### config.mk
export PLATFORM = asap7
export DESIGN_NAME = neur_access_sched
export DESIGN_NICKNAME = d
export VERILOG_FILES = /design/src/rtl/neur_access_sched.sv
export SDC_FILE = /design/constraint.sdc
export NUM_CORES = 1
export LEC_CHECK = 0
export BUFFER_PORTS_ARGS = -buffer_cell BUFx2_ASAP7_75t_R
export CAP_MARGIN = 20
export CORE_MARGIN = 0.75
export CORE_UTILIZATION = 54
export CORNER = TC
export DETAILED_ROUTE_END_ITERATION = 8
export HOLD_SLACK_MARGIN = 8.0
export PLACE_DENSITY_LB_ADDON = 0.25
export SETUP_SLACK_MARGIN = 20.0
export SYNTH_ARGS = -nofsm -noshare
export SYNTH_HDL_FRONTEND = slang
export SYNTH_SLANG_ARGS = --single-unit
### constraint.sdc
# times in ps, capacitances in fF
create_clock -name CLK -period 455 [get_ports CLK]
set_input_delay 91 -clock CLK [delete_from_list [all_inputs] [get_ports CLK]]
set_output_delay 91 -clock CLK [all_outputs]
set_load 0.5 [all_outputs]
### src/rtl/neur_access_sched.sv
// Neuron-memory access scheduler.
// Shares the single-port neuron state memory and the neuron update logic
// between synaptic/virtual events and the time-reference (leak) sweep. Every
// grant is an atomic read cycle followed by a write cycle. The scheduler only
// takes a new decision when it is idle or in a write cycle.
module neur_access_sched #(
    parameter int N = 256,
    parameter int M = 8
) (
    input  logic         CLK,
    input  logic         RST,
    input  logic         SPI_GATE_ACTIVITY_sync,
    input  logic         EVT_REQ,
    input  logic [M-1:0] EVT_NEUR_ADDR,
    input  logic [4:0]   EVT_VIRTS,
    output logic         EVT_ACK,
    input  logic         TREF_REQ,
    output logic         TREF_OVF,
    output logic         SWEEP_DONE,
    output logic         BUSY,
    output logic         CTRL_NEURMEM_CS,
    output logic         CTRL_NEURMEM_WE,
    output logic [M-1:0] CTRL_NEURMEM_ADDR,
    output logic         CTRL_NEUR_EVENT,
    output logic         CTRL_NEUR_TREF,
    output logic [4:0]   CTRL_NEUR_VIRTS
);

    typedef enum logic [1:0] {
        S_IDLE = 2'd0,
        S_RD   = 2'd1,
        S_WR   = 2'd2
    } state_t;

    // N is a power of two, so the M-bit counter wraps modulo N naturally.
    localparam logic [M-1:0] LAST_NEUR = M'(N - 1);

    state_t       state_q, state_d;
    logic [M-1:0] addr_q, addr_d;
    logic         is_evt_q, is_evt_d;
    logic         is_tref_q, is_tref_d;
    logic [4:0]   virts_q, virts_d;
    logic         sweep_active_q, sweep_active_d;
    logic         sweep_pend_q, sweep_pend_d;
    logic [M-1:0] sweep_cnt_q, sweep_cnt_d;
    logic         last_tref_q, last_tref_d;

    logic         sweep_wr;
    logic         sweep_end;
    logic         evt_elig;
    logic         sweep_elig;
    logic         pick_tref;
    logic         ovf;

    // State registers; reset aborts any access in flight and drops all work.
    always_ff @(posedge CLK or posedge RST) begin
        if (RST) begin
            state_q        <= S_IDLE;
            addr_q         <= '0;
            is_evt_q       <= 1'b0;
            is_tref_q      <= 1'b0;
            virts_q        <= '0;
            sweep_active_q <= 1'b0;
            sweep_pend_q   <= 1'b0;
            sweep_cnt_q    <= '0;
            last_tref_q    <= 1'b1;
        end else begin
            state_q        <= state_d;
            addr_q         <= addr_d;
            is_evt_q       <= is_evt_d;
            is_tref_q      <= is_tref_d;
            virts_q        <= virts_d;
            sweep_active_q <= sweep_active_d;
            sweep_pend_q   <= sweep_pend_d;
            sweep_cnt_q    <= sweep_cnt_d;
            last_tref_q    <= last_tref_d;
        end
    end

    // Sweep bookkeeping, arbitration and next-state selection.
    always_comb begin
        state_d        = state_q;
        addr_d         = addr_q;
        is_evt_d       = is_evt_q;
        is_tref_d      = is_tref_q;
        virts_d        = virts_q;
        sweep_active_d = sweep_active_q;
        sweep_pend_d   = sweep_pend_q;
        sweep_cnt_d    = sweep_cnt_q;
        last_tref_d    = last_tref_q;
        ovf            = 1'b0;
        pick_tref      = 1'b0;

        sweep_wr  = (state_q == S_WR) && is_tref_q;
        sweep_end = sweep_wr && (sweep_cnt_q == LAST_NEUR);

        if (sweep_wr) begin
            sweep_cnt_d = sweep_cnt_q + 1'b1;
        end

        // The last write of a sweep hands over to the pending sweep (or a
        // request arriving right now); a pend+req collision keeps one pending.
        if (sweep_end) begin
            sweep_active_d = sweep_pend_q | TREF_REQ;
            sweep_pend_d   = sweep_pend_q & TREF_REQ;
        end else if (TREF_REQ) begin
            if (!sweep_active_q) begin
                sweep_active_d = 1'b1;
                sweep_cnt_d    = '0;
            end else if (!sweep_pend_q) begin
                sweep_pend_d = 1'b1;
            end else begin
                ovf = 1'b1;
            end
        end

        // The write cycle of an ack must not regrant the request being acked.
        evt_elig   = EVT_REQ && !((state_q == S_WR) && is_evt_q);
        sweep_elig = sweep_active_d;

        case (state_q)
            S_RD: begin
                state_d = S_WR;
            end
            default: begin
                if (!SPI_GATE_ACTIVITY_sync && (evt_elig || sweep_elig)) begin
                    pick_tref   = sweep_elig && (!evt_elig || !last_tref_q);
                    state_d     = S_RD;
                    last_tref_d = pick_tref;
                    if (pick_tref) begin
                        addr_d    = sweep_cnt_d;
                        is_evt_d  = 1'b0;
                        is_tref_d = 1'b1;
                        virts_d   = '0;
                    end else begin
                        addr_d    = EVT_NEUR_ADDR;
                        is_evt_d  = 1'b1;
                        is_tref_d = 1'b0;
                        virts_d   = EVT_VIRTS;
                    end
                end else begin
                    state_d   = S_IDLE;
                    is_evt_d  = 1'b0;
                    is_tref_d = 1'b0;
                    virts_d   = '0;
                end
            end
        endcase
    end

    assign CTRL_NEURMEM_CS   = (state_q != S_IDLE);
    assign CTRL_NEURMEM_WE   = (state_q == S_WR);
    assign CTRL_NEURMEM_ADDR = addr_q;
    assign CTRL_NEUR_EVENT   = is_evt_q;
    assign CTRL_NEUR_TREF    = is_tref_q;
    assign CTRL_NEUR_VIRTS   = virts_q;
    assign EVT_ACK           = (state_q == S_WR) && is_evt_q;
    assign SWEEP_DONE        = sweep_end;
    assign TREF_OVF          = ovf;
    assign BUSY              = (state_q != S_IDLE) || sweep_active_q;

endmodule
==> results of run 1 <==
## per-layer routing
layer | vias up | GRT usage
M1 | 619 | -
M7 | - | 0
M5 | 0 | 0.0388
M2 | 909 | 0.191
M6 | 0 | 0
M4 | 31 | 0.0208
M3 | 118 | 0.191
## timing repair
item / in CTS / in global routing
endpoints found under the setup margin: 1 / 1
setup buffers: 3 / 4
pin swaps: 0 / 1
## sequential cells by signal, indices dropped and copies added, names as in the netlist
| signal | flops |
|---|---|
| state_q | 2 |
| last_tref_q | 1 |
| CTRL_NEUR_TREF | 1 |
| CTRL_NEUR_VIRTS | 5 |
| CTRL_NEURMEM_ADDR | 8 |
| sweep_cnt_q | 8 |
| sweep_active_q | 1 |
| sweep_pend_q | 1 |
| CTRL_NEUR_EVENT | 1 |
## power by group
| part | total, mW | switching (mW) | internal, mW |
|---|---|---|---|
| combinational | 0.0770 | 0.0341 | 0.0429 |
| clock | 0.0275 | 0.0205 | 0.00695 |
| sequential | 0.0818 | 0.00768 | 0.0741 |
| total | 0.186 | 0.0623 | 0.124 |
## cells in the final DEF (no fill, tap or decap), drive strengths merged, types with 2 or more instances in the layout
master and n:
TIEHI 28, DFFASRHQN 28, AND4 2, AND3 10, NOR2 4, OR4 4, OR2 2, AO21 13
BUF 48, OA31 9, AND2 19, OAI21 3, AO32 6, NAND2 9, OR3 3, XOR2 2
INV 24
## cell type report
type / instances / area [sq um]
fill: 217 / 11.8
sequential: 28 / 10.6
multi-input combinational: 92 / 10.2
timing repair buffer: 45 / 3.38
tap: 46 / 1.34
tie: 28 / 1.22
inverter: 24 / 1.12
clock buffer: 3 / 0.219
## critical path: stages (launching register included)
cell and delay, ps:
DFFASRHQNx1 83, OR5x1 71, OR3x1 43, INVx1 18, OR3x1 26, NOR2x1 12, BUFx2 21
## metrics by stage
step	setup slack (ps)	total power, mW	std cells	area [sq um]	hold WS (ps)
2_1_floorplan	113	0.137	177	23.6	67.2
3_3_place_gp	85.0	0.151	256	27.3	67.6
3_5_place_dp	80.8	0.153	256	27.3	69.0
4_1_cts	29.4	0.183	262	27.8	54.0
5_1_grt	24.7	0.194	266	28.1	49.8
6_report	38.9	0.186	266	28.1	54.3
## cells by family (layout without fill, tap and decap cells)
group,after synthesis,after routing
AO/OA/AOI/OAI,32,32
XOR/XNOR,3,3
buffers and inverters,29,72
flip-flops,28,28
other,1,28
AND/OR/NAND/NOR,57,57
## path summary, 6_finish.rpt
path                                                      from                               end  cells past startpoint
worst max register to register            state_q[1]$_DFF_PP0_  CTRL_NEURMEM_ADDR[6]$_DFFE_PP0P_                      5
worst min-delay path                              EVT_VIRTS[2]    CTRL_NEUR_VIRTS[2]$_DFFE_PP0N_                      2
max in group asynchronous                                  RST           last_tref_q$_DFFE_PP1P_                      2
min in group asynchronous                                  RST  CTRL_NEURMEM_ADDR[3]$_DFFE_PP0P_                      2
worst max-delay path                      state_q[1]$_DFF_PP0_                          TREF_OVF                      6
worst min register to register  CTRL_NEUR_VIRTS[4]$_DFFE_PP0N_    CTRL_NEUR_VIRTS[4]$_DFFE_PP0N_                      2
==> results.tsv, run 1 <==
metric	value	unit
CTS H-tree depth	1	
clk_skew	5.43	ps
worst reg2reg setup slack	107	ps
Power Dens Cells	6620	mW/mm^2
Post-Route WL	433	um
Leak	18.5	nW
hold buffer count at cts	0	
CORE AREA	39.9	sq um
synthesized cell area	22.4	sq um
Max Freq	2400	MHz
DR pass1 iterations	2	
Die Height	7.94	um
Fin Setup TNS	0	ps
number of remaining DRC errors	0	
Worst-Skew Late Latency	52	ps
RD Place Congestion	0.527	
Crit Path Class	reg -> out	
adder-cell share of the synthesized area	0	
antenna viol nets, final	0	
Synth warnings	1	
Longest Clk Path Bufs	2	
share of layout cells above drive strength 1	0.386	
chip width	7.94	um
largest net degree at the start of global routing	29	
Area Growth Syn to Fin	25.7	%
initial core utilization	0.561	
kind of start point of the critical path	register	
unrepaired setup endpoints after global routing	false	
main combinational cell family by area after synthesis	simple AND/OR/NAND/NOR gates	
Post-synth top cells	DFFASRHQNx1 (28), INVx1 (23), AND2x2 (19), AO21x1 (12), AND3x1 (10)	
WL/cell	1.63	um
vias	1677	
1st-iter DRT viols	18	
Yosys cell types	27	
Main synth FF type	DFFASRHQNx1	
XOR/XNOR share of the synthesized area	0.0215	
compound-cell area share of the yosys netlist	0.197	
period utilisation layout	0.915	
DP HPWL	327	um
first-pass GRT wire length	696	um
Critical Path AT	325	ps
Slew Limit Headroom	0.252	
I/O Buffers	38	
worst-margin pin slew	239	ps
Period minus WS final	416	ps
GRT overflow	0	
Reg clk slew, reported paths	43	ps
asr flop ratio synth	1.00	
Hold Vio Cnt, Final	0	
Seq/Total Area, Yosys	0.474	
top cell type's share of synthesized area	0.474	
count leader, synth	DFFASRHQNx1	
vias per cell	6.30	
CP Max Fanout	6	
Avg Cell Area, Syn	0.149	sq um
Final Setup Violations	0	
WL M2	146	um
top area cells in the synthesized netlist	DFFASRHQNx1 (47%), OA31x2 (8.8%), AND2x2 (7.4%)	
antenna cells	0	
Clock Root Buffer	BUFx2	
I/O pin count	39	
die area	63.0	sq um
outcome	finished, final reports clean	
flops & latches, synth	28	
fin util	0.705	
max cap viols	0	
crit path capture type	output port	
Clock Sinks	28	
Synth area leader	DFFASRHQNx1	
Hold Path Class	in -> reg	
# rows	23	
M4 routed WL	45	um
M3 wire length	211	um
Final nets	240	
CTS tree	done	
cells after synthesis	150	
DR top layer	M5	
Worst EP required	364	ps
Max VDD drop	0.00239	V
CTS resizes	0	
total track usage	0.0904	
vias in the first global route	1639	
post-synthesis simple-gate area fraction	0.238	
max-slew violation count	0	
clock buffer count from CTS	3	
Power figures use the tool's default switching activity.
==> inputs of run 2 (changes only) <==
--- a/config.mk
+++ b/config.mk
@@ -5,7 +5,7 @@
 export SDC_FILE = /design/constraint.sdc
 export NUM_CORES = 1
 export LEC_CHECK = 0
-export BUFFER_PORTS_ARGS = -buffer_cell BUFx2_ASAP7_75t_R
+export BUFFER_PORTS_ARGS = -buffer_cell BUFx4_ASAP7_75t_R
 export CAP_MARGIN = 20
 export CORE_MARGIN = 0.75
 export CORE_UTILIZATION = 54
@@ -13,6 +13,7 @@
 export DETAILED_ROUTE_END_ITERATION = 8
 export HOLD_SLACK_MARGIN = 8.0
 export PLACE_DENSITY_LB_ADDON = 0.25
+export REMOVE_ABC_BUFFERS = 1
 export SETUP_SLACK_MARGIN = 20.0
 export SYNTH_ARGS = -nofsm -noshare
 export SYNTH_HDL_FRONTEND = slang
==> results.tsv, run 2 (synthesis results as in run 1) <==
metric	value	unit
share of layout cells above drive strength 1	0.395	
Hold Vio Cnt, Final	0	
crit path capture type	output port	
largest net degree at the start of global routing	19	
Period minus WS final	422	ps
CTS H-tree depth	1	
most frequent cells in the layout	BUFx4 (38), DFFASRHQNx1 (28), TIEHIx1 (28), INVx1 (23), AND2x2 (19)	
I/O Buffers	38	
Critical Path AT	331	ps
Clock Sinks	28	
Hold Path Class	in -> reg	
hold_ws	56.9	ps
period utilisation layout	0.927	
initial core utilization	0.561	
Worst R2R Path Depth	7	
vias	1624	
worst-margin pin slew	157	ps
Crit-path slowest cell	DFFASRHQNx1	
Crit path max-delay family	simple AND/OR/NAND/NOR gates	
max incr delay on CP	71	ps
Final Setup Violations	0	
setup ws final	33.3	ps
Clock Root Buffer	BUFx2	
vias in the first global route	1594	
1st-iter DRT viols	28	
number of remaining DRC errors	0	
CTS resizes	0	
Slew Limit Headroom	0.511	
Leak	21.3	nW
CTS tree	done	
Reg clk slew, reported paths	50	ps
DP HPWL	329	um
unrepaired setup endpoints after global routing	false	
Power Dens Cells	6540	mW/mm^2
clock buffer count from CTS	3	
Post-Route WL	430	um
max-slew violation count	0	
pre-CTS setup slack	71.1	ps
antenna cells	0	
GRT overflow	0	
WL/cell	1.60	um
Longest Clk Path Bufs	2	
CP most frequent cell	OR3x1	
Fin Setup TNS	0	ps
Crit Path Class	reg -> out	
DR pass1 iterations	2	
Final nets	242	
Hold Path Depth	2	
Area Growth Syn to Fin	31.7	%
CORE AREA	39.9	sq um
total track usage	0.0912	
die area	63.0	sq um
chip width	7.94	um
Bufs and invs on worst path	2	
Die Height	7.94	um
kind of start point of the critical path	register	
CP Max Fanout	5	
Worst EP required	364	ps
first-pass GRT wire length	698	um
CP Depth	7	
outcome	finished, final reports clean	
clk_skew	7.23	ps
worst-path cell chain	OR2x2, OR5x1, OR3x1, INVx1, OR3x1, NOR2x1, BUFx4	
antenna viol nets, final	0	
commonest non-fill, non-tap cell in the layout	BUFx4	
max cap viols	0	
RD Place Congestion	0.503	
Worst-Skew Late Latency	54	ps
vias per cell	6.04	
Max VDD drop	0.00284	V
Max Freq	2370	MHz
# rows	23	
I/O pin count	39	
-- run 2: cell types whose count changed in the layout (fill, tap and decap cells not counted), sizes merged --
cell  change
BUF       +2
INV       +1
-- run 2: final timing paths --
kind / slack [ps] / from / endpoint
setup / recovery: 33 / sweep_cnt_q[2]$_DFF_PP0_ / TREF_OVF
hold / removal: 57 / EVT_VIRTS[4] / CTRL_NEUR_VIRTS[4]$_DFFE_PP0N_
setup reg to reg: 97 / sweep_cnt_q[2]$_DFF_PP0_ / CTRL_NEURMEM_ADDR[6]$_DFFE_PP0P_
hold reg to reg: 67 / CTRL_NEUR_VIRTS[3]$_DFFE_PP0N_ / CTRL_NEUR_VIRTS[3]$_DFFE_PP0N_
max in group asynchronous: 294 / RST / sweep_cnt_q[4]$_DFF_PP0_
min in group asynchronous: 73 / RST / CTRL_NEURMEM_ADDR[1]$_DFFE_PP0P_
-- run 2: power breakdown --
part | switching, mW | internal [mW]
combinational | 0.0330 | 0.0480
sequential | 0.00785 | 0.0740
clock | 0.0223 | 0.00785
total | 0.0631 | 0.130
-- run 2: worst register-to-register path: stages (launching register included) --
cell	delay (ps)
DFFASRHQNx1	71
OR2x2	28
OR5x1	53
BUFx3	28
OR4x1	41
NAND3x1	55
AND2x2	38
OA31x2	26
-- run 2: what timing repair did --
item                       4_1_cts  5_1_grt
hold endpoints to repair         0        0
setup buffers                    3        5
setup endpoints to repair        1        1
pin swaps                        0        1
cloned                           0        0
hold buffers                     0        0
-- run 2: cell type report --
type | count | area [sq um]
Tie cell | 28 | 1.22
Sequential cell | 28 | 10.6
Fill cell | 199 | 10.4
Timing Repair Buffer | 47 | 4.67
Clock buffer | 3 | 0.219
Multi-Input combinational cell | 92 | 10.2
Inverter | 24 | 1.12
Clock inverter | 1 | 0.0729
Tap cell | 46 | 1.34
-- run 2: stage by stage --
step | util | power (mW) | cells | instance area, sq um
final | 0.739 | 0.193 | 269 | 29.5
after global routing | 0.739 | 0.200 | 269 | 29.5
after CTS | 0.728 | 0.192 | 264 | 29.0
after detailed placement | 0.714 | 0.159 | 257 | 28.5
after global placement | 0.714 | 0.158 | 257 | 28.5
after floorplan | - | 0.136 | 172 | 23.2
-- run 2: routing by layer --
| layer | up-vias | wire length [um] | global-route usage |
|---|---|---|---|
| M1 | 624 | - | - |
| M2 | 869 | 142 | 0.183 |
| M3 | 106 | 225 | 0.201 |
| M4 | 25 | 42 | 0.0285 |
| M5 | 0 | 19 | 0.0307 |
| M6 | 0 | 0 | 0 |
| M7 | - | 0 | 0 |
==> inputs of run 3 (changes only) <==
--- a/config.mk
+++ b/config.mk
@@ -5,10 +5,11 @@
 export SDC_FILE = /design/constraint.sdc
 export NUM_CORES = 1
 export LEC_CHECK = 0
+export ABC_AREA = 1
 export BUFFER_PORTS_ARGS = -buffer_cell BUFx4_ASAP7_75t_R
 export CAP_MARGIN = 20
-export CORE_MARGIN = 0.75
-export CORE_UTILIZATION = 54
+export CORE_MARGIN = 2.5
+export CORE_UTILIZATION = 55
 export CORNER = TC
 export DETAILED_ROUTE_END_ITERATION = 8
 export HOLD_SLACK_MARGIN = 8.0
==> results.tsv, run 3 <==
metric	value	unit
Max Freq	2640	MHz
GRT overflow	0	
max cap viols	0	
vias	1630	
XOR/XNOR share of the synthesized area	0.00662	
Post-Route WL	446	um
antenna viol nets, final	0	
I/O pin count	39	
max-slew violation count	0	
Leak	21.6	nW
net switching fraction of the power	0.375	
Flop pwr share	0.448	
Hold Path Class	reg -> reg	
Clock Root Buffer	BUFx2	
compound-cell area share of the yosys netlist	0.175	
worst-path cell chain	NAND3x2, NOR3x2, NOR2x1, AND3x1, BUFx4	
Avg Cell Area, Syn	0.132	sq um
Longest Clk Path Bufs	2	
Critical Path AT	288	ps
outcome	finished, final reports clean	
clock buffer count from CTS	3	
final instance area	30.6	sq um
flops & latches, synth	28	
main combinational cell family by area after synthesis	simple AND/OR/NAND/NOR gates	
die area	135	sq um
cells after synthesis	183	
Hold Vio Cnt, Final	0	
kind of start point of the critical path	register	
filler cell count	204	
WL/cell	1.51	um
RD Place Congestion	0.519	
Seq/Total Area, Yosys	0.438	
Post-CTS Setup Repair Bufs	0	
unrepaired setup endpoints after global routing	false	
total track usage	0.0413	
CTS tree	done	
antenna cells	0	
max incr delay on CP	93	ps
area of the multi-input gates	11.2	sq um
crit path capture type	output port	
Clock Sinks	28	
fin util	0.749	
asr flop ratio synth	1.00	
Main synth FF type	DFFASRHQNx1	
top area cells in the synthesized netlist	DFFASRHQNx1 (44%), OAI21x1 (13%), NAND2x1 (12%)	
hold buffer count at cts	0	
setup ws final	76.0	ps
Yosys cell types	26	
Fin Setup TNS	0	ps
Period minus WS final	379	ps
Die Height	11.6	um
1st-iter DRT viols	72	
most frequent cells in the layout	INVx1 (42), BUFx4 (38), NAND2x1 (32), DFFASRHQNx1 (28), TIEHIx1 (28)	
first-pass GRT wire length	736	um
Reg area	10.6	sq um
DP HPWL	379	um
clk_skew	4.96	ps
commonest non-fill, non-tap cell in the layout	INVx1	
Slew Limit Headroom	0.514	
Synth warnings	1	
Worst-Skew Late Latency	51	ps
Final nets	270	
Max VDD drop	0.00202	V
Reg clk slew, reported paths	43	ps
adder-cell share of the synthesized area	0	
Power Dens Cells	6270	mW/mm^2
period utilisation layout	0.833	
worst-margin pin slew	156	ps
Synth area leader	DFFASRHQNx1	
synthesized cell area	24.2	sq um
Area Growth Syn to Fin	26.6	%
post-synthesis simple-gate area fraction	0.279	
CP Max Fanout	7	
top cell type's share of synthesized area	0.438	
Clk pwr share	0.140	
share of layout cells above drive strength 1	0.248	
Crit-path slowest cell	DFFASRHQNx1	
CTS H-tree depth	1	
count leader, synth	INVx1	
largest net degree at the start of global routing	19	
vias in the first global route	1520	
Crit Path Class	reg -> out	
CORE AREA	40.9	sq um
# rows	23	
NetSw	0.0720	mW
number of remaining DRC errors	0	
I/O Buffers	38	
Post-synth top cells	INVx1 (42), NAND2x1 (32), DFFASRHQNx1 (28), OAI21x1 (27), NOR2x1 (16)	
Worst EP required	364	ps
DR pass1 iterations	4	
vias per cell	5.51	
Gate power share	0.413	
initial core utilization	0.592	
Power Internal	0.120	mW
CTS resizes	0	
Placed Area	30.4	sq um
chip width	11.6	um
Final Setup Violations	0	
pre-CTS setup slack	106	ps
==> run 3: changes by cell type in the layout (fill, tap and decap cells not counted), sizes merged, moves of 9 or more <==
cell,previous run,this run
AND2,19,3
AO21,13,2
INV,25,44
NAND2,9,34
NOR2,4,18
OA31,9,0
OAI21,3,27
==> run 3: per-stage QoR <==
stage	instances	total power [mW]	hold WS, ps
after floorplan	206	0.143	54.2
after global placement	293	0.168	56.2
after detailed placement	293	0.169	57.2
after CTS	296	0.194	54.7
after global routing	296	0.200	54.8
final	296	0.192	54.0
==> run 3: cell type report <==
cell class / instances / share of cell area
clock buffer: 3 / 0.00714
inverter: 44 / 0.0637
multi-input combinational: 106 / 0.364
sequential: 28 / 0.346
tap: 46 / 0.0438
tie: 28 / 0.0400
timing repair buffer: 41 / 0.135
==> run 3: cell families after synthesis <==
kind of cell,after synthesis
and+or+nand+nor,69
buffers and inverters,48
AOI/OAI and AO/OA,36
DFF,28
xor gates and xnor gates,1
other,1
==> run 3: final timing paths <==
| check | from | to | slack [ps] | cells after the start |
|---|---|---|---|---|
| setup / recovery | state_q[0]$_DFF_PP0_ | TREF_OVF | 76 | 5 |
| hold / removal | last_tref_q$_DFFE_PP1P_ | last_tref_q$_DFFE_PP1P_ | 54 | 1 |
| min in group asynchronous | RST | CTRL_NEURMEM_ADDR[2]$_DFFE_PP0P_ | 76 | 2 |
| setup reg to reg | state_q[0]$_DFF_PP0_ | CTRL_NEUR_VIRTS[4]$_DFFE_PP0N_ | 102 | 8 |
| max in group asynchronous | RST | CTRL_NEUR_VIRTS[1]$_DFFE_PP0N_ | 290 | 3 |
| hold reg to reg | last_tref_q$_DFFE_PP1P_ | last_tref_q$_DFFE_PP1P_ | 54 | 1 |
==> run 3: power groups by stage <==
| stage | registers [mW] | clock network [mW] | logic, mW |
|---|---|---|---|
| 2_1_floorplan | 0.0875 | 0 | 0.0550 |
| 3_3_place_gp | 0.0882 | 0 | 0.0797 |
| 3_5_place_dp | 0.0884 | 0 | 0.0802 |
| 4_1_cts | 0.0861 | 0.0275 | 0.0806 |
| 5_1_grt | 0.0869 | 0.0291 | 0.0845 |
| 6_report | 0.0861 | 0.0269 | 0.0793 |
==> run 3: metal layers <==
metal | track usage | wire length [um]
M7 | 0 | 0
M6 | 0 | 0
M5 | 0.0165 | 23
M4 | 0.0270 | 63
M3 | 0.0764 | 203
M2 | 0.0830 | 156
==> run 3: worst max-delay path, delay by kind of cell, from the launching register on <==
kind          cells  cell delay, ps
flops             1              93
buf+inv           1              23
simple gates      4             120
